This run uses the IHP SG13G2 PDK with a modified .lib file. The gates' delay, capacitance and power values were changed, so the results differ from those of the original IHP SG13G2. The other PDK files (.lef, .gds, wire RC) are unchanged.

### src/rtl/spi_flash_cmd_engine_pkg.sv
// Shared definitions for the SPI flash command engine.
//   - opcode constants for the commands the engine is used with
//   - FSM state encoding
//   - expected RDID identification bytes (manufacturer, type, capacity)
package spi_flash_pkg;

  localparam logic [7:0] RDID = 8'h9F;
  localparam logic [7:0] RDSR = 8'h05;
  localparam logic [7:0] WREN = 8'h06;
  localparam logic [7:0] READ = 8'h03;

  localparam logic [7:0] RDID_MFR_ID  = 8'h20;
  localparam logic [7:0] RDID_TYPE_ID = 8'h20;
  localparam logic [7:0] RDID_CAP_ID  = 8'h15;

  typedef enum logic [2:0] {
    ST_IDLE,
    ST_CS_SETUP,
    ST_TX_CMD,
    ST_TX_ADDR,
    ST_RX,
    ST_CS_HOLD
  } state_e;

endpackage

### src/rtl/spi_flash_cmd_engine_if.sv
// Command/response handshake between the control logic and the engine.
//   master : requester (drives start/opcode/addr/addr_en/resp_len)
//   slave  : engine    (drives busy/done/rx_byte/rx_valid/resp_data)
// resp_data byte k (k-th received) sits at [8k+7:8k].
interface spi_flash_cmd_engine_if #(
  parameter int MAX_RESP = 4,
  parameter int LEN_W    = 3
);
  logic                  start;
  logic [7:0]            opcode;
  logic [23:0]           addr;
  logic                  addr_en;
  logic [LEN_W-1:0]      resp_len;
  logic                  busy;
  logic                  done;
  logic [7:0]            rx_byte;
  logic                  rx_valid;
  logic [8*MAX_RESP-1:0] resp_data;

  modport master (
    output start, opcode, addr, addr_en, resp_len,
    input  busy, done, rx_byte, rx_valid, resp_data
  );

  modport slave (
    input  start, opcode, addr, addr_en, resp_len,
    output busy, done, rx_byte, rx_valid, resp_data
  );
endinterface

### src/rtl/spi_flash_cmd_engine_clk_gen.sv
// Half-period timer for the SPI serial clock.
//   CCLK, reset_n : system clock, async active-low reset
//   en            : count only while a transaction is in flight (outside IDLE)
//   run           : SPICLK toggles on half ticks (shift phases only)
//   half_tick     : end of any CLK_DIV-cycle half period
//   rise_tick     : half tick that should drive SPICLK high
//   fall_tick     : half tick that should drive SPICLK low
// During chip-select setup/hold run=0, so half periods elapse with SPICLK
// held low and the phase stays aligned to "next tick is a rise".
module spi_clk_gen #(
  parameter int CLK_DIV = 4
) (
  input  logic CCLK,
  input  logic reset_n,
  input  logic en,
  input  logic run,
  output logic half_tick,
  output logic rise_tick,
  output logic fall_tick
);

  localparam int CW = (CLK_DIV > 1) ? $clog2(CLK_DIV) : 1;

  logic [CW-1:0] cnt_q, cnt_d;
  logic          ph_q, ph_d;

  assign half_tick = en && (cnt_q == CW'(CLK_DIV - 1));
  assign rise_tick = half_tick && run && !ph_q;
  assign fall_tick = half_tick && run &&  ph_q;

  always_comb begin
    cnt_d = cnt_q;
    ph_d  = ph_q;
    if (!en) begin
      cnt_d = '0;
      ph_d  = 1'b0;
    end else if (half_tick) begin
      cnt_d = '0;
      if (run) ph_d = !ph_q;
    end else begin
      cnt_d = cnt_q + CW'(1);
    end
  end

  always_ff @(posedge CCLK or negedge reset_n) begin
    if (!reset_n) begin
      cnt_q <= '0;
      ph_q  <= 1'b0;
    end else begin
      cnt_q <= cnt_d;
      ph_q  <= ph_d;
    end
  end

endmodule

### src/rtl/spi_flash_cmd_engine.sv
// SPI mode-0 master command engine for the serial flash.
// Sends a 1-byte opcode, optionally a 24-bit address (MSB first), then reads
// 0..MAX_RESP response bytes, streaming each byte and packing them.
//   CCLK, reset_n : system clock, async active-low reset
//   cmd           : command handshake (slave side)
//   SPICLK        : serial clock, idles low
//   SPIMOSI       : serial data out, MSB first
//   SPISF         : chip select, active low
//   SPIMISO       : serial data in, sampled on the edge that raises SPICLK
module spi_flash_cmd_engine
  import spi_flash_pkg::*;
#(
  parameter int CLK_DIV  = 4,
  parameter int MAX_RESP = 4,
  parameter int LEN_W    = 3
) (
  input  logic                   CCLK,
  input  logic                   reset_n,
  spi_flash_cmd_engine_if.slave  cmd,
  output logic                   SPICLK,
  output logic                   SPIMOSI,
  output logic                   SPISF,
  input  logic                   SPIMISO
);

  // Byte counter also walks the 3 address bytes, so it needs at least 2 bits.
  localparam int BC_W = (LEN_W < 2) ? 2 : LEN_W;
  localparam int RW   = 8 * MAX_RESP;

  state_e            state_q, state_d;
  logic              sclk_q, sclk_d;
  logic              mosi_q, mosi_d;
  logic              ss_q, ss_d;
  logic              done_q, done_d;
  logic              rxv_q, rxv_d;
  logic [7:0]        rx_byte_q, rx_byte_d;
  logic [RW-1:0]     resp_q, resp_d;
  logic [30:0]       tx_sr_q, tx_sr_d;   // bits still to send after the one on MOSI
  logic [6:0]        rx_sr_q, rx_sr_d;
  logic [2:0]        bit_q, bit_d;
  logic [BC_W-1:0]   byte_q, byte_d;
  logic [LEN_W-1:0]  len_q, len_d;
  logic              ae_q, ae_d;

  logic              half_tick, rise_tick, fall_tick;
  logic              run;
  logic [LEN_W-1:0]  len_clamped;
  state_e            after_tx;

  assign run = (state_q == ST_TX_CMD) || (state_q == ST_TX_ADDR) || (state_q == ST_RX);

  spi_clk_gen #(.CLK_DIV(CLK_DIV)) u_clk_gen (
    .CCLK      (CCLK),
    .reset_n   (reset_n),
    .en        (state_q != ST_IDLE),
    .run       (run),
    .half_tick (half_tick),
    .rise_tick (rise_tick),
    .fall_tick (fall_tick)
  );

  assign len_clamped = (cmd.resp_len > LEN_W'(MAX_RESP)) ? LEN_W'(MAX_RESP) : cmd.resp_len;
  assign after_tx    = (len_q != '0) ? ST_RX : ST_CS_HOLD;

  always_comb begin
    state_d   = state_q;
    sclk_d    = sclk_q;
    mosi_d    = mosi_q;
    ss_d      = ss_q;
    done_d    = 1'b0;
    rxv_d     = 1'b0;
    rx_byte_d = rx_byte_q;
    resp_d    = resp_q;
    tx_sr_d   = tx_sr_q;
    rx_sr_d   = rx_sr_q;
    bit_d     = bit_q;
    byte_d    = byte_q;
    len_d     = len_q;
    ae_d      = ae_q;

    unique case (state_q)
      ST_IDLE: begin
        // done_q blocks a start in the done cycle itself, so the deselect
        // lasts at least one cycle plus the preceding hold half period.
        if (cmd.start && !done_q) begin
          state_d = ST_CS_SETUP;
          ss_d    = 1'b0;
          mosi_d  = cmd.opcode[7];
          tx_sr_d = {cmd.opcode[6:0], cmd.addr};
          ae_d    = cmd.addr_en;
          len_d   = len_clamped;
          resp_d  = '0;
          bit_d   = '0;
          byte_d  = '0;
        end
      end

      ST_CS_SETUP: begin
        if (half_tick) state_d = ST_TX_CMD;
      end

      ST_TX_CMD, ST_TX_ADDR, ST_RX: begin
        if (rise_tick) begin
          sclk_d = 1'b1;
          if (state_q == ST_RX) begin
            rx_sr_d = {rx_sr_q[5:0], SPIMISO};
            if (bit_q == 3'd7) begin
              rx_byte_d = {rx_sr_q, SPIMISO};
              rxv_d     = 1'b1;
              for (int k = 0; k < MAX_RESP; k++) begin
                if (byte_q == BC_W'(k)) resp_d[8*k +: 8] = {rx_sr_q, SPIMISO};
              end
            end
          end
        end
        if (fall_tick) begin
          sclk_d  = 1'b0;
          bit_d   = bit_q + 3'd1;
          tx_sr_d = {tx_sr_q[29:0], 1'b0};
          if (bit_q == 3'd7) begin
            byte_d = byte_q + BC_W'(1);
            unique case (state_q)
              ST_TX_CMD: begin
                byte_d  = '0;
                state_d = ae_q ? ST_TX_ADDR : after_tx;
              end
              ST_TX_ADDR: begin
                if (byte_q == BC_W'(2)) begin
                  byte_d  = '0;
                  state_d = after_tx;
                end
              end
              default: begin
                if (byte_q == BC_W'(len_q) - BC_W'(1)) state_d = ST_CS_HOLD;
              end
            endcase
          end
          // Next bit goes out with the falling edge; MOSI rests low otherwise.
          mosi_d = ((state_d == ST_TX_CMD) || (state_d == ST_TX_ADDR)) ? tx_sr_q[30] : 1'b0;
        end
      end

      ST_CS_HOLD: begin
        if (half_tick) begin
          state_d = ST_IDLE;
          ss_d    = 1'b1;
          done_d  = 1'b1;
        end
      end

      default: state_d = ST_IDLE;
    endcase
  end

  always_ff @(posedge CCLK or negedge reset_n) begin
    if (!reset_n) begin
      state_q   <= ST_IDLE;
      sclk_q    <= 1'b0;
      mosi_q    <= 1'b0;
      ss_q      <= 1'b1;
      done_q    <= 1'b0;
      rxv_q     <= 1'b0;
      rx_byte_q <= '0;
      resp_q    <= '0;
      tx_sr_q   <= '0;
      rx_sr_q   <= '0;
      bit_q     <= '0;
      byte_q    <= '0;
      len_q     <= '0;
      ae_q      <= 1'b0;
    end else begin
      state_q   <= state_d;
      sclk_q    <= sclk_d;
      mosi_q    <= mosi_d;
      ss_q      <= ss_d;
      done_q    <= done_d;
      rxv_q     <= rxv_d;
      rx_byte_q <= rx_byte_d;
      resp_q    <= resp_d;
      tx_sr_q   <= tx_sr_d;
      rx_sr_q   <= rx_sr_d;
      bit_q     <= bit_d;
      byte_q    <= byte_d;
      len_q     <= len_d;
      ae_q      <= ae_d;
    end
  end

  assign cmd.busy      = (state_q != ST_IDLE) || done_q;
  assign cmd.done      = done_q;
  assign cmd.rx_byte   = rx_byte_q;
  assign cmd.rx_valid  = rxv_q;
  assign cmd.resp_data = resp_q;
  assign SPICLK        = sclk_q;
  assign SPIMOSI       = mosi_q;
  assign SPISF         = ss_q;

endmodule
### src/flat_wrapper.sv
// flat-port wrapper written by rule: the top's interface ports become plain ports
module spi_flash_cmd_engine_flat import spi_flash_pkg::*;
#(
  parameter int CLK_DIV  = 4,
  parameter int MAX_RESP = 4,
  parameter int LEN_W    = 3
)
  (CCLK, reset_n, SPICLK, SPIMOSI, SPISF, SPIMISO, cmd_start, cmd_opcode, cmd_addr, cmd_addr_en, cmd_resp_len, cmd_busy, cmd_done, cmd_rx_byte, cmd_rx_valid, cmd_resp_data);
  spi_flash_cmd_engine_if #(.MAX_RESP(MAX_RESP), .LEN_W(LEN_W)) cmd_i ();
  input  logic CCLK;
  input  logic reset_n;
  output logic SPICLK;
  output logic SPIMOSI;
  output logic SPISF;
  input  logic SPIMISO;
  input wire logic [$bits(cmd_i.start)-1:0] cmd_start;
  input wire logic [$bits(cmd_i.opcode)-1:0] cmd_opcode;
  input wire logic [$bits(cmd_i.addr)-1:0] cmd_addr;
  input wire logic [$bits(cmd_i.addr_en)-1:0] cmd_addr_en;
  input wire logic [$bits(cmd_i.resp_len)-1:0] cmd_resp_len;
  output wire logic [$bits(cmd_i.busy)-1:0] cmd_busy;
  output wire logic [$bits(cmd_i.done)-1:0] cmd_done;
  output wire logic [$bits(cmd_i.rx_byte)-1:0] cmd_rx_byte;
  output wire logic [$bits(cmd_i.rx_valid)-1:0] cmd_rx_valid;
  output wire logic [$bits(cmd_i.resp_data)-1:0] cmd_resp_data;
  assign cmd_i.start = cmd_start;
  assign cmd_i.opcode = cmd_opcode;
  assign cmd_i.addr = cmd_addr;
  assign cmd_i.addr_en = cmd_addr_en;
  assign cmd_i.resp_len = cmd_resp_len;
  assign cmd_busy = cmd_i.busy;
  assign cmd_done = cmd_i.done;
  assign cmd_rx_byte = cmd_i.rx_byte;
  assign cmd_rx_valid = cmd_i.rx_valid;
  assign cmd_resp_data = cmd_i.resp_data;
  spi_flash_cmd_engine #(.CLK_DIV(CLK_DIV), .MAX_RESP(MAX_RESP), .LEN_W(LEN_W)) u_core (.CCLK(CCLK), .reset_n(reset_n), .cmd(cmd_i), .SPICLK(SPICLK), .SPIMOSI(SPIMOSI), .SPISF(SPISF), .SPIMISO(SPIMISO));
endmodule
### config.mk
export PLATFORM = ihp-sg13g2
export DESIGN_NAME = spi_flash_cmd_engine_flat
export DESIGN_NICKNAME = d
export VERILOG_FILES = /design/src/rtl/spi_flash_cmd_engine_pkg.sv /design/src/rtl/spi_flash_cmd_engine_if.sv /design/src/rtl/spi_flash_cmd_engine_clk_gen.sv /design/src/rtl/spi_flash_cmd_engine.sv /design/src/flat_wrapper.sv
export SDC_FILE = /design/constraint.sdc
export NUM_CORES = 1
export LEC_CHECK = 0
export BUFFER_PORTS_ARGS = -buffer_cell sg13g2_buf_2
export CAP_MARGIN = 20
export CORE_MARGIN = 18
export CORE_UTILIZATION = 35
export DETAILED_ROUTE_END_ITERATION = 6
export GPL_TIMING_DRIVEN = 0
export LIB_FILES = /design/modified/sg13g2_stdcell_typ_1p20V_25C.lib
export SLEW_MARGIN = 20
export SYNTH_ARGS = -nofsm -noshare
export SYNTH_HDL_FRONTEND = slang
export SYNTH_HIERARCHICAL = 1
export SYNTH_SLANG_ARGS = --single-unit
export TNS_END_PERCENT = 20
### constraint.sdc
create_clock -name CCLK -period 5.9 [get_ports CCLK]
set_clock_uncertainty 0.15 [all_clocks]
set_input_delay 0.885 -clock CCLK [delete_from_list [all_inputs] [get_ports CCLK]]
set_output_delay 0.885 -clock CCLK [all_outputs]
set_load 0.05 [all_outputs]
### ihp-sg13g2_excerpts/config.mk
# Some lines of ihp-sg13g2/config.mk
# The design's config.mk overrides what is set with ?=.
export DONT_USE_CELLS += \
sg13g2_lgcp_1 \
sg13g2_sighold \
sg13g2_slgcp_1 \
sg13g2_dfrbp_2
export CORE_MARGIN ?= 17.5
export PLACE_DENSITY ?= 0.65
export MIN_ROUTING_LAYER    ?= Metal2
export MAX_ROUTING_LAYER    ?= Metal5
### ihp-sg13g2_excerpts/tech.lef
# Some lines of ihp-sg13g2/lef/sg13g2_tech.lef
LAYER Metal1
  TYPE ROUTING ;
  DIRECTION HORIZONTAL ;
  PITCH 0.42 ;
  WIDTH 0.16 ;
END Metal1
LAYER Metal2
  TYPE ROUTING ;
  DIRECTION VERTICAL ;
  PITCH 0.48 ;
  WIDTH 0.20 ;
END Metal2
LAYER Metal3
  TYPE ROUTING ;
  DIRECTION HORIZONTAL ;
  PITCH 0.42 ;
  WIDTH 0.20 ;
END Metal3
LAYER Metal4
  TYPE ROUTING ;
  DIRECTION VERTICAL ;
  PITCH 0.48 ;
  WIDTH 0.20 ;
END Metal4
LAYER Metal5
  TYPE ROUTING ;
  DIRECTION HORIZONTAL ;
  PITCH 0.42 ;
  WIDTH 0.20 ;
END Metal5
# Some lines of ihp-sg13g2/lef/sg13g2_stdcell.lef
SITE CoreSite
  CLASS CORE ;
  SIZE 0.48 BY 3.78 ;
END CoreSite
### ihp-sg13g2_excerpts/setRC.tcl
# Some lines of ihp-sg13g2/setRC.tcl
# kohm/um and pF/um, for estimates until the routed wires are extracted.
set_layer_rc -layer Metal2 -resistance 2.53519E-03 -capacitance 1.69121E-04
set_layer_rc -layer Metal3 -resistance 1.54329E-03 -capacitance 1.82832E-04
set_layer_rc -layer Metal4 -resistance 6.31424E-04 -capacitance 1.66454E-04
set_layer_rc -layer Metal5 -resistance 6.84051E-04 -capacitance 8.57431E-05
set_wire_rc -signal -resistance 2.07259E-03 -capacitance 1.73072E-04
set_wire_rc -clock -resistance 2.48603E-03 -capacitance 1.44812E-04
### ihp-sg13g2_excerpts/modified/cells.lib
/* Modified .lib (not the original IHP SG13G2 values) */
/* An excerpt, not the whole library; the values are the modified ones that the flow read. Cells:
   for some kinds of gate, the type with the most instances after synthesis of the first run. Some
   cells of the worst setup path after layout of the first run are included. Some of that path's
   arcs have their delay table, with only the index points near the path's slews and loads. Where
   several tables fit an arc's edges, the slowest sets its delay; tables that set no delay on this
   path are left out. Further tables are examples, with their first few index points only.
   Everything else is left out. */
/* /design/modified/sg13g2_stdcell_typ_1p20V_25C.lib (modified) */
library (sg13g2_stdcell_typ_1p20V_25C) {
  delay_model : table_lookup;
  capacitive_load_unit (1,pf);
  leakage_power_unit : "1pW";
  time_unit : "1ns";
  voltage_unit : "1V";
  nom_voltage : 1.2;
  power_lut_template (POWER_7x7ds1) {
    variable_1 : input_transition_time;
    variable_2 : total_output_net_capacitance;
  }
  lu_table_template (TIMING_DELAY_7x7ds1) {
    variable_1 : input_net_transition;
    variable_2 : total_output_net_capacitance;
  }
  power_lut_template (passive_POWER_7x1ds1) {
    variable_1 : input_transition_time;
  }
  cell (sg13g2_a21oi_1) {
    area : 9.072;
    cell_leakage_power : 200.335;
    pin (Y) {
      direction : "output";
      function : "!((A1*A2)+B1)";
      max_capacitance : 0.3;
    }
    pin (A1) {
      direction : "input";
      capacitance : 0.00289336;
      rise_capacitance : 0.00286648;
      fall_capacitance : 0.00292024;
    }
    pin (A2) {
      direction : "input";
      capacitance : 0.00292751;
      rise_capacitance : 0.00297199;
      fall_capacitance : 0.00288303;
    }
    pin (B1) {
      direction : "input";
      capacitance : 0.00276316;
      rise_capacitance : 0.00283085;
      fall_capacitance : 0.00269548;
    }
  }
  cell (sg13g2_a22oi_1) {
    area : 10.8486;
    pin (Y) {
      direction : "output";
      function : "!((A1*A2)+(B1*B2))";
      max_capacitance : 0.3;
      timing () {
        related_pin : "B1";
        timing_sense : negative_unate;
        timing_type : combinational;
        when : "(A1 * !A2)";
        cell_rise (TIMING_DELAY_7x7ds1) {
          index_1 ("0.174, 0.3294, 0.6408");
          index_2 ("0.0234, 0.039, 0.0648");
          values ( \
            "0.410222, 0.554334, 0.78987", \
            "0.507359, 0.663458, 0.904926", \
            "0.657637, 0.846694, 1.11883" \
          );
        }
      }
    }
    pin (A1) {
      direction : "input";
      capacitance : 0.00297947;
      rise_capacitance : 0.00295735;
      fall_capacitance : 0.00300158;
    }
    pin (A2) {
      direction : "input";
      capacitance : 0.00297186;
      rise_capacitance : 0.00302118;
      fall_capacitance : 0.00292256;
    }
    pin (B1) {
      direction : "input";
      capacitance : 0.00291636;
      rise_capacitance : 0.00304805;
      fall_capacitance : 0.00278467;
    }
    pin (B2) {
      direction : "input";
      capacitance : 0.00289477;
      rise_capacitance : 0.00295564;
      fall_capacitance : 0.00283392;
    }
  }
  cell (sg13g2_and2_1) {
    area : 9.072;
    cell_leakage_power : 174.765;
    pin (X) {
      direction : "output";
      function : "(A*B)";
      max_capacitance : 0.3;
    }
    pin (A) {
      direction : "input";
      capacitance : 0.00266969;
      rise_capacitance : 0.00267159;
      fall_capacitance : 0.00266778;
    }
    pin (B) {
      direction : "input";
      capacitance : 0.00266293;
      rise_capacitance : 0.00271897;
      fall_capacitance : 0.00260688;
    }
  }
  cell (sg13g2_and4_1) {
    area : 14.5152;
    pin (X) {
      direction : "output";
      function : "(A*B*C*D)";
      max_capacitance : 0.3;
      timing () {
        related_pin : "B";
        timing_sense : positive_unate;
        timing_type : combinational;
        cell_rise (TIMING_DELAY_7x7ds1) {
          index_1 ("0.0186, 0.0966");
          index_2 ("0.001, 0.0234");
          values ( \
            "0.199029, 0.328843", \
            "0.244992, 0.37525" \
          );
        }
      }
    }
    pin (A) {
      direction : "input";
      capacitance : 0.00248826;
      rise_capacitance : 0.00247422;
      fall_capacitance : 0.0025023;
    }
    pin (B) {
      direction : "input";
      capacitance : 0.00262058;
      rise_capacitance : 0.00265677;
      fall_capacitance : 0.00258438;
    }
    pin (C) {
      direction : "input";
      capacitance : 0.00261575;
      rise_capacitance : 0.00266172;
      fall_capacitance : 0.00256978;
    }
    pin (D) {
      direction : "input";
      capacitance : 0.00262411;
      rise_capacitance : 0.00267999;
      fall_capacitance : 0.00256822;
    }
  }
  cell (sg13g2_buf_1) {
    area : 7.2576;
    cell_leakage_power : 220.634;
    pin (X) {
      direction : "output";
      function : "A";
      max_capacitance : 0.3;
      timing () {
        related_pin : "A";
        timing_sense : positive_unate;
        timing_type : combinational;
        cell_fall (TIMING_DELAY_7x7ds1) {
          index_1 ("0.0186, 0.0966");
          index_2 ("0.0234, 0.039");
          values ( \
            "0.110049, 0.145629", \
            "0.144979, 0.180627" \
          );
        }
      }
    }
    pin (A) {
      direction : "input";
      capacitance : 0.00235393;
      rise_capacitance : 0.00238444;
      fall_capacitance : 0.00232341;
    }
  }
  cell (sg13g2_dfrbpq_1) {
    area : 48.9888;
    cell_leakage_power : 908.718;
    pin (Q) {
      direction : "output";
      function : "IQ";
      max_capacitance : 0.3;
      timing () {
        related_pin : "CLK";
        timing_sense : non_unate;
        timing_type : rising_edge;
        cell_fall (TIMING_DELAY_7x7ds1) {
          index_1 ("0.0186, 0.0966");
          index_2 ("0.001, 0.0234, 0.039");
          values ( \
            "0.146571, 0.198662, 0.231544", \
            "0.182299, 0.23451, 0.267523" \
          );
        }
      }
    }
    pin (CLK) {
      direction : "input";
      capacitance : 0.00221574;
      rise_capacitance : 0.00237548;
      fall_capacitance : 0.00202938;
      internal_power () {
        rise_power (passive_POWER_7x1ds1) {
          index_1 ("0.0186, 0.0966");
          values ( \
            "0.00994212, 0.00959445" \
          );
        }
      }
    }
    pin (D) {
      direction : "input";
      capacitance : 0.0011357;
      rise_capacitance : 0.00112762;
      fall_capacitance : 0.00114378;
    }
    pin (RESET_B) {
      direction : "input";
      capacitance : 0.00406933;
      rise_capacitance : 0.00407727;
      fall_capacitance : 0.0040627;
    }
    ff (IQ,IQN) {
      clear : "RESET_B'";
      clocked_on : "CLK";
      next_state : "D";
    }
  }
  cell (sg13g2_inv_1) {
    area : 5.4432;
    cell_leakage_power : 98.915;
    pin (Y) {
      direction : "output";
      function : "!(A)";
      max_capacitance : 0.3;
    }
    pin (A) {
      direction : "input";
      capacitance : 0.00220794;
      rise_capacitance : 0.00224778;
      fall_capacitance : 0.0021681;
    }
  }
  cell (sg13g2_inv_2) {
    area : 7.2576;
    pin (Y) {
      direction : "output";
      function : "!(A)";
      max_capacitance : 0.6;
      timing () {
        related_pin : "A";
        timing_sense : negative_unate;
        timing_type : combinational;
        cell_rise (TIMING_DELAY_7x7ds1) {
          index_1 ("0.0966, 0.174");
          index_2 ("0.001, 0.0468");
          values ( \
            "0.0454457, 0.171067", \
            "0.0557908, 0.216142" \
          );
        }
      }
    }
    pin (A) {
      direction : "input";
      capacitance : 0.00436966;
      rise_capacitance : 0.00444783;
      fall_capacitance : 0.00429148;
    }
  }
  cell (sg13g2_mux2_1) {
    area : 18.144;
    cell_leakage_power : 268.51;
    pin (X) {
      direction : "output";
      function : "(!S*A0)+(S*A1)";
      max_capacitance : 0.3;
      timing () {
        related_pin : "A0";
        timing_sense : positive_unate;
        timing_type : combinational;
        cell_rise (TIMING_DELAY_7x7ds1) {
          index_1 ("0.0186, 0.0966");
          index_2 ("0.001, 0.0234, 0.039");
          values ( \
            "0.107312, 0.203237, 0.263532", \
            "0.155551, 0.251927, 0.312353" \
          );
        }
      }
      internal_power () {
        related_pin : "S";
        rise_power (POWER_7x7ds1) {
          index_1 ("0.0186, 0.0966, 0.174");
          index_2 ("0.001, 0.0234, 0.039");
          values ( \
            "0.0058999, 0.00614729, 0.00616517", \
            "0.00584053, 0.00607537, 0.00611333", \
            "0.00582025, 0.00600907, 0.00604911" \
          );
        }
      }
    }
    pin (A0) {
      direction : "input";
      capacitance : 0.00294738;
      rise_capacitance : 0.00299239;
      fall_capacitance : 0.00290236;
    }
    pin (A1) {
      direction : "input";
      capacitance : 0.00305769;
      rise_capacitance : 0.00310251;
      fall_capacitance : 0.00301286;
    }
    pin (S) {
      direction : "input";
      capacitance : 0.00535333;
      rise_capacitance : 0.00540239;
      fall_capacitance : 0.00530427;
    }
  }
  cell (sg13g2_nand2_1) {
    area : 7.2576;
    cell_leakage_power : 165.741;
    pin (Y) {
      direction : "output";
      function : "!(A*B)";
      max_capacitance : 0.3;
    }
    pin (A) {
      direction : "input";
      capacitance : 0.00253962;
      rise_capacitance : 0.00257632;
      fall_capacitance : 0.00250291;
    }
    pin (B) {
      direction : "input";
      capacitance : 0.00262075;
      rise_capacitance : 0.00272451;
      fall_capacitance : 0.00251698;
    }
  }
  cell (sg13g2_nand4_1) {
    area : 10.8864;
    pin (Y) {
      direction : "output";
      function : "!(A*B*C*D)";
      max_capacitance : 0.3;
      timing () {
        related_pin : "B";
        timing_sense : negative_unate;
        timing_type : combinational;
        cell_fall (TIMING_DELAY_7x7ds1) {
          index_1 ("0.0186, 0.0966, 0.174");
          index_2 ("0.001, 0.0234, 0.039");
          values ( \
            "0.089029, 0.311497, 0.464415", \
            "0.121381, 0.351531, 0.505199", \
            "0.14442, 0.389494, 0.544291" \
          );
        }
      }
    }
    pin (A) {
      direction : "input";
      capacitance : 0.00252651;
      rise_capacitance : 0.00255417;
      fall_capacitance : 0.00249883;
    }
    pin (B) {
      direction : "input";
      capacitance : 0.0026491;
      rise_capacitance : 0.00273414;
      fall_capacitance : 0.00256405;
    }
    pin (C) {
      direction : "input";
      capacitance : 0.00266558;
      rise_capacitance : 0.00276181;
      fall_capacitance : 0.00256935;
    }
    pin (D) {
      direction : "input";
      capacitance : 0.00263942;
      rise_capacitance : 0.00274672;
      fall_capacitance : 0.00253213;
    }
  }
  cell (sg13g2_nor2_1) {
    area : 7.2576;
    cell_leakage_power : 87.0697;
    pin (Y) {
      direction : "output";
      function : "!(A+B)";
      max_capacitance : 0.3;
    }
    pin (A) {
      direction : "input";
      capacitance : 0.00294946;
      rise_capacitance : 0.00292181;
      fall_capacitance : 0.0029771;
    }
    pin (B) {
      direction : "input";
      capacitance : 0.00283149;
      rise_capacitance : 0.00290299;
      fall_capacitance : 0.00275998;
    }
  }
  cell (sg13g2_nor2b_2) {
    area : 12.7008;
    pin (Y) {
      direction : "output";
      function : "!(A+!B_N)";
      max_capacitance : 0.6;
      timing () {
        related_pin : "A";
        timing_sense : negative_unate;
        timing_type : combinational;
        cell_rise (TIMING_DELAY_7x7ds1) {
          index_1 ("0.0966, 0.174");
          index_2 ("0.001, 0.0468");
          values ( \
            "0.057975, 0.228535", \
            "0.0697246, 0.266479" \
          );
        }
      }
    }
    pin (A) {
      direction : "input";
      capacitance : 0.0055015;
      rise_capacitance : 0.00565314;
      fall_capacitance : 0.00534987;
    }
    pin (B_N) {
      direction : "input";
      capacitance : 0.00260006;
      rise_capacitance : 0.00264327;
      fall_capacitance : 0.00255684;
    }
  }
  cell (sg13g2_o21ai_1) {
    area : 9.072;
    cell_leakage_power : 208.956;
    pin (Y) {
      direction : "output";
      function : "!((A1+A2)*B1)";
      max_capacitance : 0.3;
      timing () {
        related_pin : "A1";
        timing_sense : negative_unate;
        timing_type : combinational;
        cell_rise (TIMING_DELAY_7x7ds1) {
          index_1 ("0.0186, 0.0966, 0.174");
          index_2 ("0.001, 0.0234, 0.039");
          values ( \
            "0.0922413, 0.308605, 0.456758", \
            "0.131581, 0.353324, 0.501867", \
            "0.15716, 0.391596, 0.540683" \
          );
        }
      }
      internal_power () {
        related_pin : "B1";
        rise_power (POWER_7x7ds1) {
          index_1 ("0.0186, 0.0966, 0.174");
          index_2 ("0.001, 0.0234");
          values ( \
            "0.00101842, 0.00132726", \
            "0.000926194, 0.00118532", \
            "0.00101536, 0.00109833" \
          );
        }
      }
    }
    pin (A1) {
      direction : "input";
      capacitance : 0.00296696;
      rise_capacitance : 0.00304848;
      fall_capacitance : 0.00288545;
    }
    pin (A2) {
      direction : "input";
      capacitance : 0.00293973;
      rise_capacitance : 0.00310424;
      fall_capacitance : 0.00277522;
    }
    pin (B1) {
      direction : "input";
      capacitance : 0.00282447;
      rise_capacitance : 0.00290367;
      fall_capacitance : 0.00274528;
    }
  }
  cell (sg13g2_or2_1) {
    area : 9.072;
    cell_leakage_power : 211.407;
    pin (X) {
      direction : "output";
      function : "(A+B)";
      max_capacitance : 0.3;
      timing () {
        related_pin : "B";
        timing_sense : positive_unate;
        timing_type : combinational;
        cell_rise (TIMING_DELAY_7x7ds1) {
          index_1 ("0.174, 0.3294, 0.6408");
          index_2 ("0.001, 0.0234");
          values ( \
            "0.183248, 0.297429", \
            "0.233617, 0.353697", \
            "0.302328, 0.435657" \
          );
        }
      }
    }
    pin (A) {
      direction : "input";
      capacitance : 0.00254281;
      rise_capacitance : 0.00253308;
      fall_capacitance : 0.00255254;
    }
    pin (B) {
      direction : "input";
      capacitance : 0.00236603;
      rise_capacitance : 0.00241943;
      fall_capacitance : 0.00231263;
    }
  }
  cell (sg13g2_xor2_1) {
    area : 14.5152;
    cell_leakage_power : 212.54;
    pin (X) {
      direction : "output";
      function : "(A^B)";
      max_capacitance : 0.3;
      timing () {
        related_pin : "A";
        timing_sense : non_unate;
        timing_type : combinational;
        cell_rise (TIMING_DELAY_7x7ds1) {
          index_1 ("0.0186, 0.0966, 0.174");
          index_2 ("0.001, 0.0234, 0.039");
          values ( \
            "0.0968982, 0.314601, 0.463704", \
            "0.14411, 0.369216, 0.518805", \
            "0.173002, 0.415189, 0.566031" \
          );
        }
      }
    }
    pin (A) {
      direction : "input";
      capacitance : 0.00557291;
      rise_capacitance : 0.00563924;
      fall_capacitance : 0.00550657;
    }
    pin (B) {
      direction : "input";
      capacitance : 0.00498154;
      rise_capacitance : 0.00506027;
      fall_capacitance : 0.00490282;
    }
  }
}
(results with the modified .lib)
Yosys cells after proc, flatten, opt, wreduce, memory -nomap -nowiden
Cells that the tools add are included.
{ "word_totals": {"regBits": 99, "latch_bits": 0, "ramBits": 0, "mem_bits_ro": 0, "input_bits": 40, "word_cells": 136, "mem_count": 0} }
{ "op_classes": {"addsub": 4, "mul": 0, "div": 0, "magnitude_cmp": 1, "n_eq_ne": 26, "shifts": 0, "mux": 54, "bitwise_logic": 0, "n_reduce_logical": 32} }
{ "ops": {"columns": ["op", "n"], "rows": [
  ["32-bit two-way mux", 4],
  ["32-bit case mux with 2 select lines", 1],
  ["31-bit two-way mux", 2],
  ["31-bit case mux with 2 select lines", 1],
  ["3-bit two-way mux", 16],
  ["8-bit two-way mux", 4],
  ["3-bit case mux with 2 select lines", 4],
  ["6-bit AND reduction", 4],
  ["2-bit by 1-bit != test with 1-bit output (second input constant)", 11],
  ["3-bit by 2-bit == test with 1-bit output (second input constant)", 6],
  ["1-bit two-way mux", 17],
  ["3-bit case mux with 4 select lines", 1],
  ["4-bit AND reduction", 3],
  ["3-bit == test (second input constant)", 3],
  ["3-bit AND reduction", 3],
  ["3-bit by 1-bit adder with 3-bit output (second input constant)", 2],
  ["3-bit by 1-bit == test with 1-bit output (second input constant)", 2],
  ["3-bit logical NOT", 2],
  ["2-bit AND reduction", 3],
  ["2-bit nonzero test", 3],
  ["3-bit nonzero test", 2],
  ["1-bit logical AND", 5],
  ["1-bit logical OR", 4],
  ["2-bit two-way mux", 2],
  ["other kinds (9)", 12]
]} }

Depth between registers and ports, before layout
Gate-level depths: netlist of the first run.
{ "depth": {"depth_word": 12, "mapped_depth": 14, "ltp_nobuf": 10} }

Hierarchy
The synthesis of the first run kept the hierarchy.
{ "modules_own_cells": {"columns": ["mod", "instances", "cells_each", "area_per_inst_um2", "seq_area_each_um2"], "rows": [
  ["spi_flash_cmd_engine", 1, 346, 7946.9, 4702.9],
  ["spi_clk_gen", 1, 15, 268.5, 147.0]
]} }

Worst setup path before layout of the first run
OpenSTA, ideal clock, no wires.
{ "synth_timing": {"path_kind": "register -> register", "startpoint": "reg u_core.state_q[1]", "endpoint": "reg u_core.byte_q[2]", "setup_ns": 0.119, "arrival_time_ns": 2.305, "required_time_ns": 5.631, "path_slack_ns": 3.325, "stages_incl_launch_ff": 12, "path_buffers": 1, "period_less_slack_ns": 2.575, "path_cell_list": "dfrbpq_1 -> nor2b_2 -> a21oi_2 -> inv_2 -> buf_1 -> nand4_1 -> nor2_1 -> nor2b_1 -> a22oi_1 -> a22oi_1 -> or2_1 -> and4_1"} }
{ "synth_between": {"elab_chain_cells": 7, "elab_cells_between_ends": 20} }
{ "synth_lines": {"columns": ["item", "line_no", "rtl"], "rows": [
  ["from (decl)", "spi_flash_cmd_engine.sv:30", "state_e state_q, state_d;"],
  ["from (signal assigned)", "spi_flash_cmd_engine.sv:172", "state_q <= state_d;"],
  ["3-bit by 2-bit == test with 1-bit output", "spi_flash_cmd_engine.sv:50", "assign run = (state_q == ST_TX_CMD) || (state_q == ST_TX_ADDR) || (state_q == ST_RX);"],
  ["1-bit logical OR", "spi_flash_cmd_engine.sv:50", null],
  ["1-bit logical OR *", "spi_flash_cmd_engine.sv:50", null],
  ["named net u_core.run", "spi_flash_cmd_engine.sv:46", "logic run;"],
  ["1-bit logical AND * (2 in series)", "spi_flash_cmd_engine_clk_gen.sv:29", "assign fall_tick = half_tick && run && ph_q;"],
  ["named net u_core.fall_tick", "spi_flash_cmd_engine.sv:45", "logic half_tick, rise_tick, fall_tick;"],
  ["2-bit by 1-bit != test with 1-bit output (no line) *", null, null],
  ["4-bit AND reduction (no line) *", null, null],
  ["to (signal assigned)", "spi_flash_cmd_engine.sv:183", "byte_q <= byte_d;"],
  ["to (decl)", "spi_flash_cmd_engine.sv:41", "logic [BC_W-1:0] byte_q, byte_d;"]
]} }
Mark *: on every way through the listed nets, which the timed path passes. The rest lies on a longest branch. The select of a mux whose other input is x is not followed.
A chain may end at the register's enable or synchronous reset.

Worst setup path after layout of the first run
{ "layout_timing": {"startpoint": "reg u_core.state_q[2]", "endpoint": "reg u_core.byte_q[2]"} }
Same word-level chain as after synthesis.

The excerpt's cells in the synthesized netlist of the first run
{ "synth_cells_by_type": {"columns": ["lib_cell", "n", "area_um2"], "rows": [
  ["mux2_1", 108, 1959.6],
  ["dfrbpq_1", 99, 4849.9],
  ["o21ai_1", 23, 208.7],
  ["buf_1", 14, 101.6],
  ["nand2_1", 14, 101.6],
  ["and2_1", 12, 108.9],
  ["inv_1", 12, 65.3],
  ["nor2_1", 11, 79.8],
  ["a21oi_1", 9, 81.6],
  ["nand4_1", 4, 43.5],
  ["a22oi_1", 4, 43.4],
  ["xor2_1", 2, 29.0],
  ["nor2b_2", 2, 25.4],
  ["or2_1", 2, 18.1],
  ["and4_1", 1, 14.5],
  ["inv_2", 1, 7.3],
  ["other types (13)", 43, 477.2],
  ["all cells", 361, 8215.5]
]} }

Worst setup path after layout of the first run, arc by arc
With extracted wires. A load is pins plus wire; the timer also models wire resistance, so a delay can differ from the table's value at that load.
{ "layout_path_start": {"path_kind": "register -> register", "launch_clock_arrival_ns": 0.2998} }
{ "layout_path_arcs": {"columns": ["lib_cell", "arc", "edge_in_out", "input_wire_delay_ns", "in_slew_ns", "fanout", "output_load_pF", "cell_delay_ns"], "rows": [
  ["dfrbpq_1", "CLK -> Q", "rise -> fall", 0.0000, 0.0291, 1, 0.0183, 0.1916],
  ["buf_16", "A -> X", "fall -> fall", 0.0001, 0.0608, 2, 0.0075, 0.0860],
  ["buf_1", "A -> X", "fall -> fall", 0.0001, 0.0193, 8, 0.0388, 0.1452],
  ["nor2b_2", "A -> Y", "fall -> rise", 0.0003, 0.1273, 7, 0.0322, 0.1859],
  ["a21oi_2", "B1 -> Y", "rise -> fall", 0.0002, 0.1799, 3, 0.0130, 0.1234],
  ["inv_2", "A -> Y", "fall -> rise", 0.0001, 0.1242, 2, 0.0078, 0.0696],
  ["buf_1", "A -> X", "rise -> rise", 0.0000, 0.0546, 8, 0.0431, 0.1890],
  ["buf_1", "A -> X", "rise -> rise", 0.0002, 0.1840, 4, 0.0207, 0.1678],
  ["nand4_1", "B -> Y", "rise -> fall", 0.0004, 0.0953, 2, 0.0085, 0.1978],
  ["nor2_1", "B -> Y", "fall -> rise", 0.0001, 0.1733, 7, 0.0334, 0.3325],
  ["nor2b_1", "B_N -> Y", "rise -> rise", 0.0004, 0.3296, 1, 0.0050, 0.2050],
  ["a22oi_1", "B2 -> Y", "rise -> fall", 0.0000, 0.0832, 4, 0.0163, 0.2036],
  ["a22oi_1", "B1 -> Y", "fall -> rise", 0.0001, 0.2665, 6, 0.0257, 0.4905],
  ["or2_1", "B -> X", "rise -> rise", 0.0005, 0.4251, 1, 0.0054, 0.2789],
  ["and4_1", "B -> X", "rise -> rise", 0.0000, 0.0763, 1, 0.0013, 0.2350]
]} }
{ "layout_capture": {"arrival_time_ns": 3.4043, "required_time_ns": 5.9359, "path_slack_ns": 2.5316} }

(results with the modified .lib)
==> results of run 1 <==
## stage by stage
step | hold WS [ns] | setup slack [ns]
after floorplan | 0.113 | 3.33
after global placement | 0.129 | 2.76
after detailed placement | 0.137 | 2.59
after CTS | 0.145 | 2.56
after global routing | 0.162 | 2.20
final | 0.148 | 2.53
## kinds of logic (layout without fill, tap and decap cells)
group | count (synthesis) | after routing
AOI/OAI and AO/OA | 39 | 39
DFF | 99 | 99
xor gates and xnor gates | 2 | 2
muxes | 108 | 108
buffers and inverters | 32 | 179
and+or+nand+nor | 81 | 81
## how the worst max path moves through the flow
stage | start | end | depth (start not counted) | slack (ns)
finish | u_core/state_q[2] | u_core/byte_q[2] | 14 | 2.53
global route | u_core/state_q[2] | u_core/byte_q[2] | 14 | 2.20
CTS | u_core/state_q[2] | u_core/byte_q[2] | 14 | 2.56
detailed placement | u_core/state_q[2] | u_core/tx_sr_q[17] | 16 | 2.59
global placement | u_core/state_q[1] | u_core/byte_q[2] | 11 | 2.76
floorplan | u_core/state_q[1] | u_core/byte_q[2] | 11 | 3.33
## where the power goes
part,total (uW),switching [uW],internal [uW]
sequential,1080,62.1,1020
clock,619,187,431
combinational,331,175,156
total,2030,424,1610
## final cells by class
class | count | area [um^2]
repair buffers | 117 | 1000
clock buffers | 30 | 844
fillers | 1363 | 13000
flip-flops and latches | 99 | 4850
plain buffers | 19 | 189
multi-input cells | 230 | 3100
inverters | 13 | 72.6
## cell usage after synthesis
cell,n
xor2_1,2
and3_1,2
and4_1,1
buf_4,1
a22oi_1,4
nor2b_1,5
nor3_1,4
nor2_1,11
nor4_1,2
buf_16,1
a21oi_1,9
o21ai_1,23
or2_1,2
mux2_1,108
inv_1,12
nand4_1,4
nand3b_1,1
buf_1,14
a21oi_2,1
nand2_1,14
nor3_2,2
nor2b_2,2
nand2b_1,8
and2_1,12
nand3_1,11
dfrbpq_1,99
a221oi_1,2
inv_2,1
buf_2,3
## critical path, cell delays in order (launching register included)
cell      delay (ns)
dfrbpq_1        0.19
buf_16          0.09
buf_1           0.15
nor2b_2         0.19
a21oi_2         0.12
inv_2           0.07
buf_1           0.19
buf_1           0.17
nand4_1         0.20
nor2_1          0.33
nor2b_1         0.20
a22oi_1         0.20
a22oi_1         0.49
or2_1           0.28
and4_1          0.23
## flip-flops by register name, summed over array words and instances, names as in the netlist
signal,count
u_core/SPICLK,1
u_core/SPIMOSI,1
u_core/SPISF,1
u_core/ae_q,1
u_core/bit_q,3
u_core/byte_q,3
u_core/cmd.done,1
u_core/cmd.resp_data,32
u_core/cmd.rx_byte,8
u_core/cmd.rx_valid,1
u_core/len_q,3
u_core/rx_sr_q,7
u_core/state_q,3
u_core/tx_sr_q,31
u_core/u_clk_gen/cnt_q,2
u_core/u_clk_gen/ph_q,1
## layer usage
layer / track usage (%) / wire length (um) / up-vias
Metal5: 0 / 0 / -
Metal4: 0.0125 / 359 / 0
Metal3: 9.52 / 6910 / 49
Metal2: 14.5 / 8090 / 1414
Metal1: - / - / 1638
## cells in the final DEF (no fill, tap or decap), types with 2 or more instances in the layout
| cell type | instances |
|---|---|
| mux2_1 | 108 |
| dfrbpq_1 | 99 |
| buf_2 | 88 |
| buf_1 | 59 |
| o21ai_1 | 23 |
| buf_16 | 17 |
| nand2_1 | 14 |
| inv_1 | 12 |
| and2_1 | 12 |
| nor2_1 | 11 |
| nand3_1 | 11 |
| a21oi_1 | 9 |
| nand2b_1 | 8 |
| nor2b_1 | 5 |
| nor3_1 | 4 |
| a22oi_1 | 4 |
| nand4_1 | 4 |
| nor2b_2 | 2 |
| nor3_2 | 2 |
| nor4_1 | 2 |
| and3_1 | 2 |
| or2_1 | 2 |
| xor2_1 | 2 |
| a221oi_1 | 2 |
==> results.cfg, run 1 <==
[floorplanning]
initial_core_util_pct = 35.6
fp.dieH_um = 189
nWellTaps = 0
fp-row-count = 40
fp.dieW_um = 189
coreArea_um2 = 23100
io_pins = 86
die_area_um2 = 35800

[cts]
h-tree-depth = 4
post-cts-setup-buffer-count = 0
clk_pin_slew_ns = 0.03
cts.sinks = 99
postCtsResizedCells = 0
cts_tree = built
cts_hold_buf = 0
cts_buffers = 17
clk_latency_ns = 0.31
clockBufferDepth = 2
cts_root_buffer = buf_8

[logic_synthesis]
synth_mux_area_share_pct = 23.9
syn-num-nets = 401
ys_warn_count = 5
netlist_instances = 361
synth_top_area_share_pct = 59.0
synth-simple-area-share_pct = 8.99
ys_types = 29
synth-xor-area-share_pct = 0.353
synth_comb_area_leader = multiplexers
ys_seq_area_share_pct = 59.0
synth_top_area_cell = dfrbpq_1
ys_ff_latch = 99
synth_compound_area_share_pct = 4.59
ys_top_cells_by_area = dfrbpq_1, mux2_1, o21ai_1
syn_area_um2 = 8220
syn_area_per_cell_um2 = 22.8

[drt]
wl_per_cell_um = 30.2
vias = 3101
avgViaCountPerCell = 6.10
drcViolationCount = 0
drt-initial-drc-count = 144
wl_um = 15400
ant_nets = 0
dr.pass1.iters = 4

[worst_hold_path]
holdCritPathClass = flop to flop
min_to = u_core/u_clk_gen/cnt_q[0]
hold_start = u_core/u_clk_gen/cnt_q[0]
min_delay_path_depth = 1

[critical_path]
r2r-start = u_core/state_q[2]
arrival_ns = 3.40
crit_fanout = 8
r2r_cells = 14
end_kind = flop
crit_path_start_kind = flop
regToRegEndpoint = u_core/byte_q[2]
cp.required_ns = 5.94
worst-r2r-setup-slack_ns = 2.53
path_class = flop to flop

[global_routing]
grt_overflow = 0
antenna_found_initial = 0
grt_max_degree = 17
grt_pass1_vias = 3374
globalRouteTotalUtil_pct = 5.87
grt_pass1_wl_um = 23600

[power]
ir_drop_mv = 4.40
finalPower_uw = 2030
cellLeakagePower_uw = 1.42
power_density_nw_per_um2 = 202

[sta]
finalSetupViolations = 0
hold_viol_final = 0
worstMarginPinSlew_ns = 0.425
drv_fanout = 1
grt_setup_unrepaired = no
fin_crit_sh_pct = 57.1
drv_slew = 0
finalSetupTns_ns = 0
period_needed_ns = 3.37
relSlewSlack_pct = 83.0
fmax_ghz = 0.297

[cells_and_area]
fin_cells = 508
finalInstanceArea_um2 = 10100
area.growth.synth_to_final_pct = 22.5
diodes = 0
fin_util_pct = 43.6
fin_nets = 537
drive_above_1_share_pct = 22.2

[outcome]
outcome = finished with violations
violations = max-fanout violations

[placement]
place_inst = 478
io_buffers = 85
placed_area_um2 = 9220
place_hpwl_um = 11800
gp_congestion = 0.498

[flow_run]
maxCapViolations = 0
No activity file was read; power rests on OpenSTA's default activity.
==> inputs of run 2 (changes only) <==
==> constraint.sdc (replaced) <==
create_clock -name CCLK -period 3.3 [get_ports CCLK]
set_clock_uncertainty 0.15 [all_clocks]
set_input_delay 0.495 -clock CCLK [delete_from_list [all_inputs] [get_ports CCLK]]
set_output_delay 0.495 -clock CCLK [all_outputs]
set_load 0.05 [all_outputs]
(results with the modified .lib)
==> run 2 against run 1 <==
The flow still finishes with violations (max-fanout violations). Sequential cell count is the same. Via count grew 0.52%. Critical path type unchanged. Worst hold slack gained 0.0020 ns.
==> results.cfg, run 2 (synthesized netlist as in run 1, its figures left out) <==
[sta]
hold_viol_final = 0
drv_slew = 0
finalSetupViolations = 0
fin_crit_sh_pct = 90.7
fmax_ghz = 0.334
hold_slack_ns = 0.150
relSlewSlack_pct = 83.5
worstMarginPinSlew_ns = 0.415
drv_fanout = 1
period_needed_ns = 2.99
grt_setup_unrepaired = no

[cells_and_area]
largest_register_ffs = 32
mostFrequentLayoutCells = mux2_1, dfrbpq_1, buf_2
area.growth.synth_to_final_pct = 23.2
diodes = 0
layout.cells.most_common = mux2_1
drive_above_1_share_pct = 23.3
fin_cells = 514
fin_nets = 543
finalInstanceArea_um2 = 10100

[critical_path]
cp.depth = 16
critPathTopFamily = buffers and inverters
crit_path_start_kind = flop
r2r-start = u_core/state_q[2]
end_kind = flop
arrival_ns = 3.03
cp.required_ns = 3.34
crit_fanout = 8
worst-r2r-setup-slack_ns = 0.31
worst_path_most_repeated_cell = buf_1
cpPeakStageDelay_ns = 0.26
regToRegEndpoint = u_core/tx_sr_q[15]
path_cells = buf_16, buf_1, nor2b_2, a21oi_2, inv_2, buf_1, buf_1, nand4_1, nor2_2, nor2b_1, a22oi_1, nand2_1, buf_1, buf_1, buf_2, mux2_1
path_buf_inv = 8
crit_slowest_cell = mux2_1
r2r_cells = 16
path_class = flop to flop

[global_routing]
globalRouteTotalUtil_pct = 5.91
grt_max_degree = 17
antenna_found_initial = 0
grt_pass1_vias = 3406
grt_overflow = 0
grt_pass1_wl_um = 23800

[placement]
placed_area_um2 = 9220
place_hpwl_um = 11800
io_buffers = 85
gp_congestion = 0.498
place_inst = 478

[floorplanning]
die_area_um2 = 35800
coreArea_um2 = 23100
initial_core_util_pct = 35.6
nWellTaps = 0
fp.dieH_um = 189
fp.dieW_um = 189
fp-row-count = 40
io_pins = 86

[outcome]
outcome = finished with violations
violations = max-fanout violations

[cts]
cts_root_buffer = buf_8
clk_latency_ns = 0.31
cts_buffers = 17
cts_hold_buf = 0
cts.sinks = 99
h-tree-depth = 4
cts_tree = built
clk_pin_slew_ns = 0.03
clockBufferDepth = 2

[drt]
wl_metal4_um = 380
wl_per_cell_um = 30.1
drcViolationCount = 0
ant_nets = 0
drt-initial-drc-count = 153
metal3_length_um = 6890
detail_route.wirelength.metal2_um = 8200
avgViaCountPerCell = 6.06
wl_um = 15500
vias = 3117
dr.pass1.iters = 4

[worst_hold_path]
hold_start = u_core/tx_sr_q[1]
min_to = u_core/tx_sr_q[1]
holdCritPathClass = flop to flop
min_delay_path_depth = 2

[flow_run]
maxCapViolations = 0

[power]
power_density_nw_per_um2 = 360
ir_drop_mv = 7.90
cellLeakagePower_uw = 1.41
run 2: cell types whose count changed in the layout (fill, tap and decap cells not counted):
| cell | before | now |
|---|---|---|
| nor2_2 | 0 | 1 |
| buf_2 | 88 | 94 |
| nor2_1 | 11 | 10 |
run 2: area by class of cell:
class                   instances  area (um^2)
repair buffers                123         1060
flip-flops and latches         99         4850
multi-input cells             230         3110
inverters                      13         72.6
plain buffers                  19          189
fillers                      1364        13000
clock buffers                  30          844
run 2: worst max path at each step:
stage / startpoint / end / slack, ns
floorplan: u_core/state_q[1] / u_core/byte_q[2] / 0.73
global placement: u_core/state_q[1] / u_core/byte_q[2] / 0.16
detailed placement: u_core/state_q[2] / u_core/tx_sr_q[17] / -0.006
CTS: u_core/state_q[2] / u_core/tx_sr_q[16] / 0.10
global route: u_core/state_q[2] / u_core/tx_sr_q[24] / 0.008
finish: u_core/state_q[2] / u_core/tx_sr_q[15] / 0.31
run 2: what timing repair did:
action / CTS / global route
endpoints found under the setup margin: 8 / 27
pin swaps: 1 / 1
setup buffers: 3 / 3
cloned: 0 / 0
gates resized for setup: 1 / 4
run 2: per-stage QoR:
step / util (%) / TNS (ns) / total power, uW / setup slack (ns)
2_1_floorplan: - / 0 / 2350 / 0.725
3_3_place_gp: 38.9 / 0 / 2490 / 0.163
3_5_place_dp: 39.9 / -0.0124 / 2540 / -0.00567
4_1_cts: 43.7 / 0 / 3670 / 0.102
5_1_grt: 43.9 / 0 / 3800 / 0.00763
6_report: 43.9 / 0 / 3640 / 0.307
run 2: layer usage:
layer | vias up | GRT usage [%] | share of wire [%]
Metal1 | 1650 | - | -
Metal2 | 1418 | 14.7 | 53
Metal3 | 49 | 9.55 | 45
Metal4 | 0 | 0.0125 | 2.5
Metal5 | - | 0 | 0
run 2: where the power goes:
group,switching (uW),total (uW),internal (uW)
registers,111,1930,1820
clock network,335,1110,770
logic,316,602,286
total,762,3640,2880
run 2: tightest hold or removal path, cell delays in order, from the launching register on:
cell and delay [ns]:
dfrbpq_1 0.17, nand2_1 0.04, o21ai_1 0.05
==> inputs of run 3 (changes only) <==
--- a/config.mk
+++ b/config.mk
@@ -5,12 +5,11 @@
 export SDC_FILE = /design/constraint.sdc
 export NUM_CORES = 1
 export LEC_CHECK = 0
-export BUFFER_PORTS_ARGS = -buffer_cell sg13g2_buf_2
 export CAP_MARGIN = 20
 export CORE_MARGIN = 18
 export CORE_UTILIZATION = 35
 export DETAILED_ROUTE_END_ITERATION = 6
-export GPL_TIMING_DRIVEN = 0
+export DONT_BUFFER_PORTS = 1
 export LIB_FILES = /design/modified/sg13g2_stdcell_typ_1p20V_25C.lib
 export SLEW_MARGIN = 20
 export SYNTH_ARGS = -nofsm -noshare
(results with the modified .lib)
==> run 3 against run 2 <==
The flow still finishes with violations (max-fanout violations). Count of clock-buffer cells in the layout unchanged. Combinational power down 23%. Die area unchanged. Register-to-register slack better by 0.17 ns. Fmax up 6.0%. Global-route usage down 0.69 points. Sequential cell count unchanged. Core utilization down 4.7 points. Design area down 11%. Critical path depth down 6. Sequential share of layout area up 5.8 points. Worst setup slack better by 0.17 ns.
==> results.cfg, run 3 (synthesized netlist as in run 1, its figures left out) <==
[placement]
placed_area_um2 = 8190
place_hpwl_um = 9800
gp_congestion = 0.491
io_buffers = 0

[cts]
cts_root_buffer = buf_8
cts_buffers = 17
post-cts-setup-buffer-count = 0
h-tree-depth = 4
clk_latency_ns = 0.31
cts_hold_buf = 0
postCtsResizedCells = 0
cts_tree = built
clk_pin_slew_ns = 0.03
cts.sinks = 99
clockBufferDepth = 2

[global_routing]
antenna_found_initial = 0
grt_pass1_wl_um = 20700
globalRouteTotalUtil_pct = 5.22
grt_max_degree = 100
grt_pass1_vias = 2924
grt_overflow = 0

[cells_and_area]
finalInstanceArea_um2 = 9030
n_fill_cell = 1350
layout.cells.most_common = mux2_1
drive_above_1_share_pct = 5.84
diodes = 0
largest_register_ffs = 32
fin_nets = 423
mostFrequentLayoutCells = mux2_1, dfrbpq_1, buf_1
area.growth.synth_to_final_pct = 9.92

[floorplanning]
die_area_um2 = 35800
nWellTaps = 0
io_pins = 86
initial_core_util_pct = 35.6
fp.dieH_um = 189
coreArea_um2 = 23100
fp-row-count = 40
fp.dieW_um = 189

[critical_path]
arrival_ns = 2.86
setup.worst_path.end = u_core/byte_q[2]
regToRegEndpoint = u_core/byte_q[2]
worst-r2r-setup-slack_ns = 0.48
crit_path_start_kind = flop
worstSetupStartpoint = u_core/state_q[1]
r2r_cells = 10
crit_fanout = 7
cp.required_ns = 3.34
end_kind = flop
r2r-start = u_core/state_q[1]
path_class = flop to flop

[power]
ir_drop_mv = 3.67
power_density_nw_per_um2 = 393
cellLeakagePower_uw = 1.51

[drt]
wl_metal4_um = 117
avgViaCountPerCell = 6.75
drcViolationCount = 0
drt-initial-drc-count = 142
metal3_length_um = 6050
vias = 2661
ant_nets = 0
wl_um = 13500
detail_route.wirelength.metal2_um = 7340
dr.pass1.iters = 4
wl_per_cell_um = 34.3
maxUsedRoutingLayer = Metal4

[sta]
worstMarginPinSlew_ns = 0.417
hold_slack_ns = 0.136
hold_viol_final = 0
drv_fanout = 1
drv_slew = 0
fin_crit_sh_pct = 85.6
finalSetupTns_ns = 0
relSlewSlack_pct = 83.4
period_needed_ns = 2.82
finalSetupViolations = 0
fmax_ghz = 0.354
grt_setup_unrepaired = no

[outcome]
outcome = finished with violations
violations = max-fanout violations

[flow_run]
maxCapViolations = 0

[worst_hold_path]
holdCritPathClass = input pin to asynchronous set/reset pin
run 3: critical path, cell delays in order (launching register included):
cell and delay, ns:
dfrbpq_1 0.24, nor2b_2 0.23, a21oi_2 0.14, inv_2 0.14, nand4_1 0.20, nor2_1 0.29, nor2b_1 0.18, a22oi_1 0.19
a22oi_1 0.44, or2_1 0.27, and4_1 0.23
run 3: layout make-up:
type	instances	area, um^2	area share [%]
repair buffers	22	160	1.77
inverters	13	72.6	0.804
flip-flops and latches	99	4850	53.7
clock buffers	30	844	9.34
multi-input cells	230	3100	34.4
run 3: power breakdown:
group / total, uW / internal (uW) / switching (uW)
Combinational: 462 / 236 / 226
Sequential: 1980 / 1820 / 161
Clock: 1100 / 770 / 332
Total: 3550 / 2830 / 719
run 3: worst min path at each step:
stage / from / end / slack [ns] / cells after the start
finish: reset_n / u_core/tx_sr_q[7] / 0.14 / 0
global route: reset_n / u_core/tx_sr_q[8] / 0.14 / 0
CTS: reset_n / u_core/tx_sr_q[7] / 0.15 / 0
detailed placement: u_core/u_clk_gen/cnt_q[0] / u_core/u_clk_gen/cnt_q[0] / 0.15 / 1
global placement: u_core/u_clk_gen/cnt_q[0] / u_core/u_clk_gen/cnt_q[0] / 0.14 / 1
floorplan: u_core/u_clk_gen/cnt_q[0] / u_core/u_clk_gen/cnt_q[0] / 0.11 / 1
run 3: per-layer routing:
layer | track usage, % | vias to the layer above
Metal1 | - | 1414
Metal2 | 13.0 | 1214
Metal3 | 8.37 | 33
Metal4 | 0.0376 | 0
Metal5 | 0 | -
run 3: through the flow:
step,instances,util [%],setup slack (ns),power (uW)
finish,394,39.1,0.475,3550
global route,394,39.1,0.183,3700
CTS,394,39.1,0.497,3590
detailed placement,364,35.5,0.513,2470
global placement,364,35.5,0.678,2450
floorplan,361,-,0.725,2350
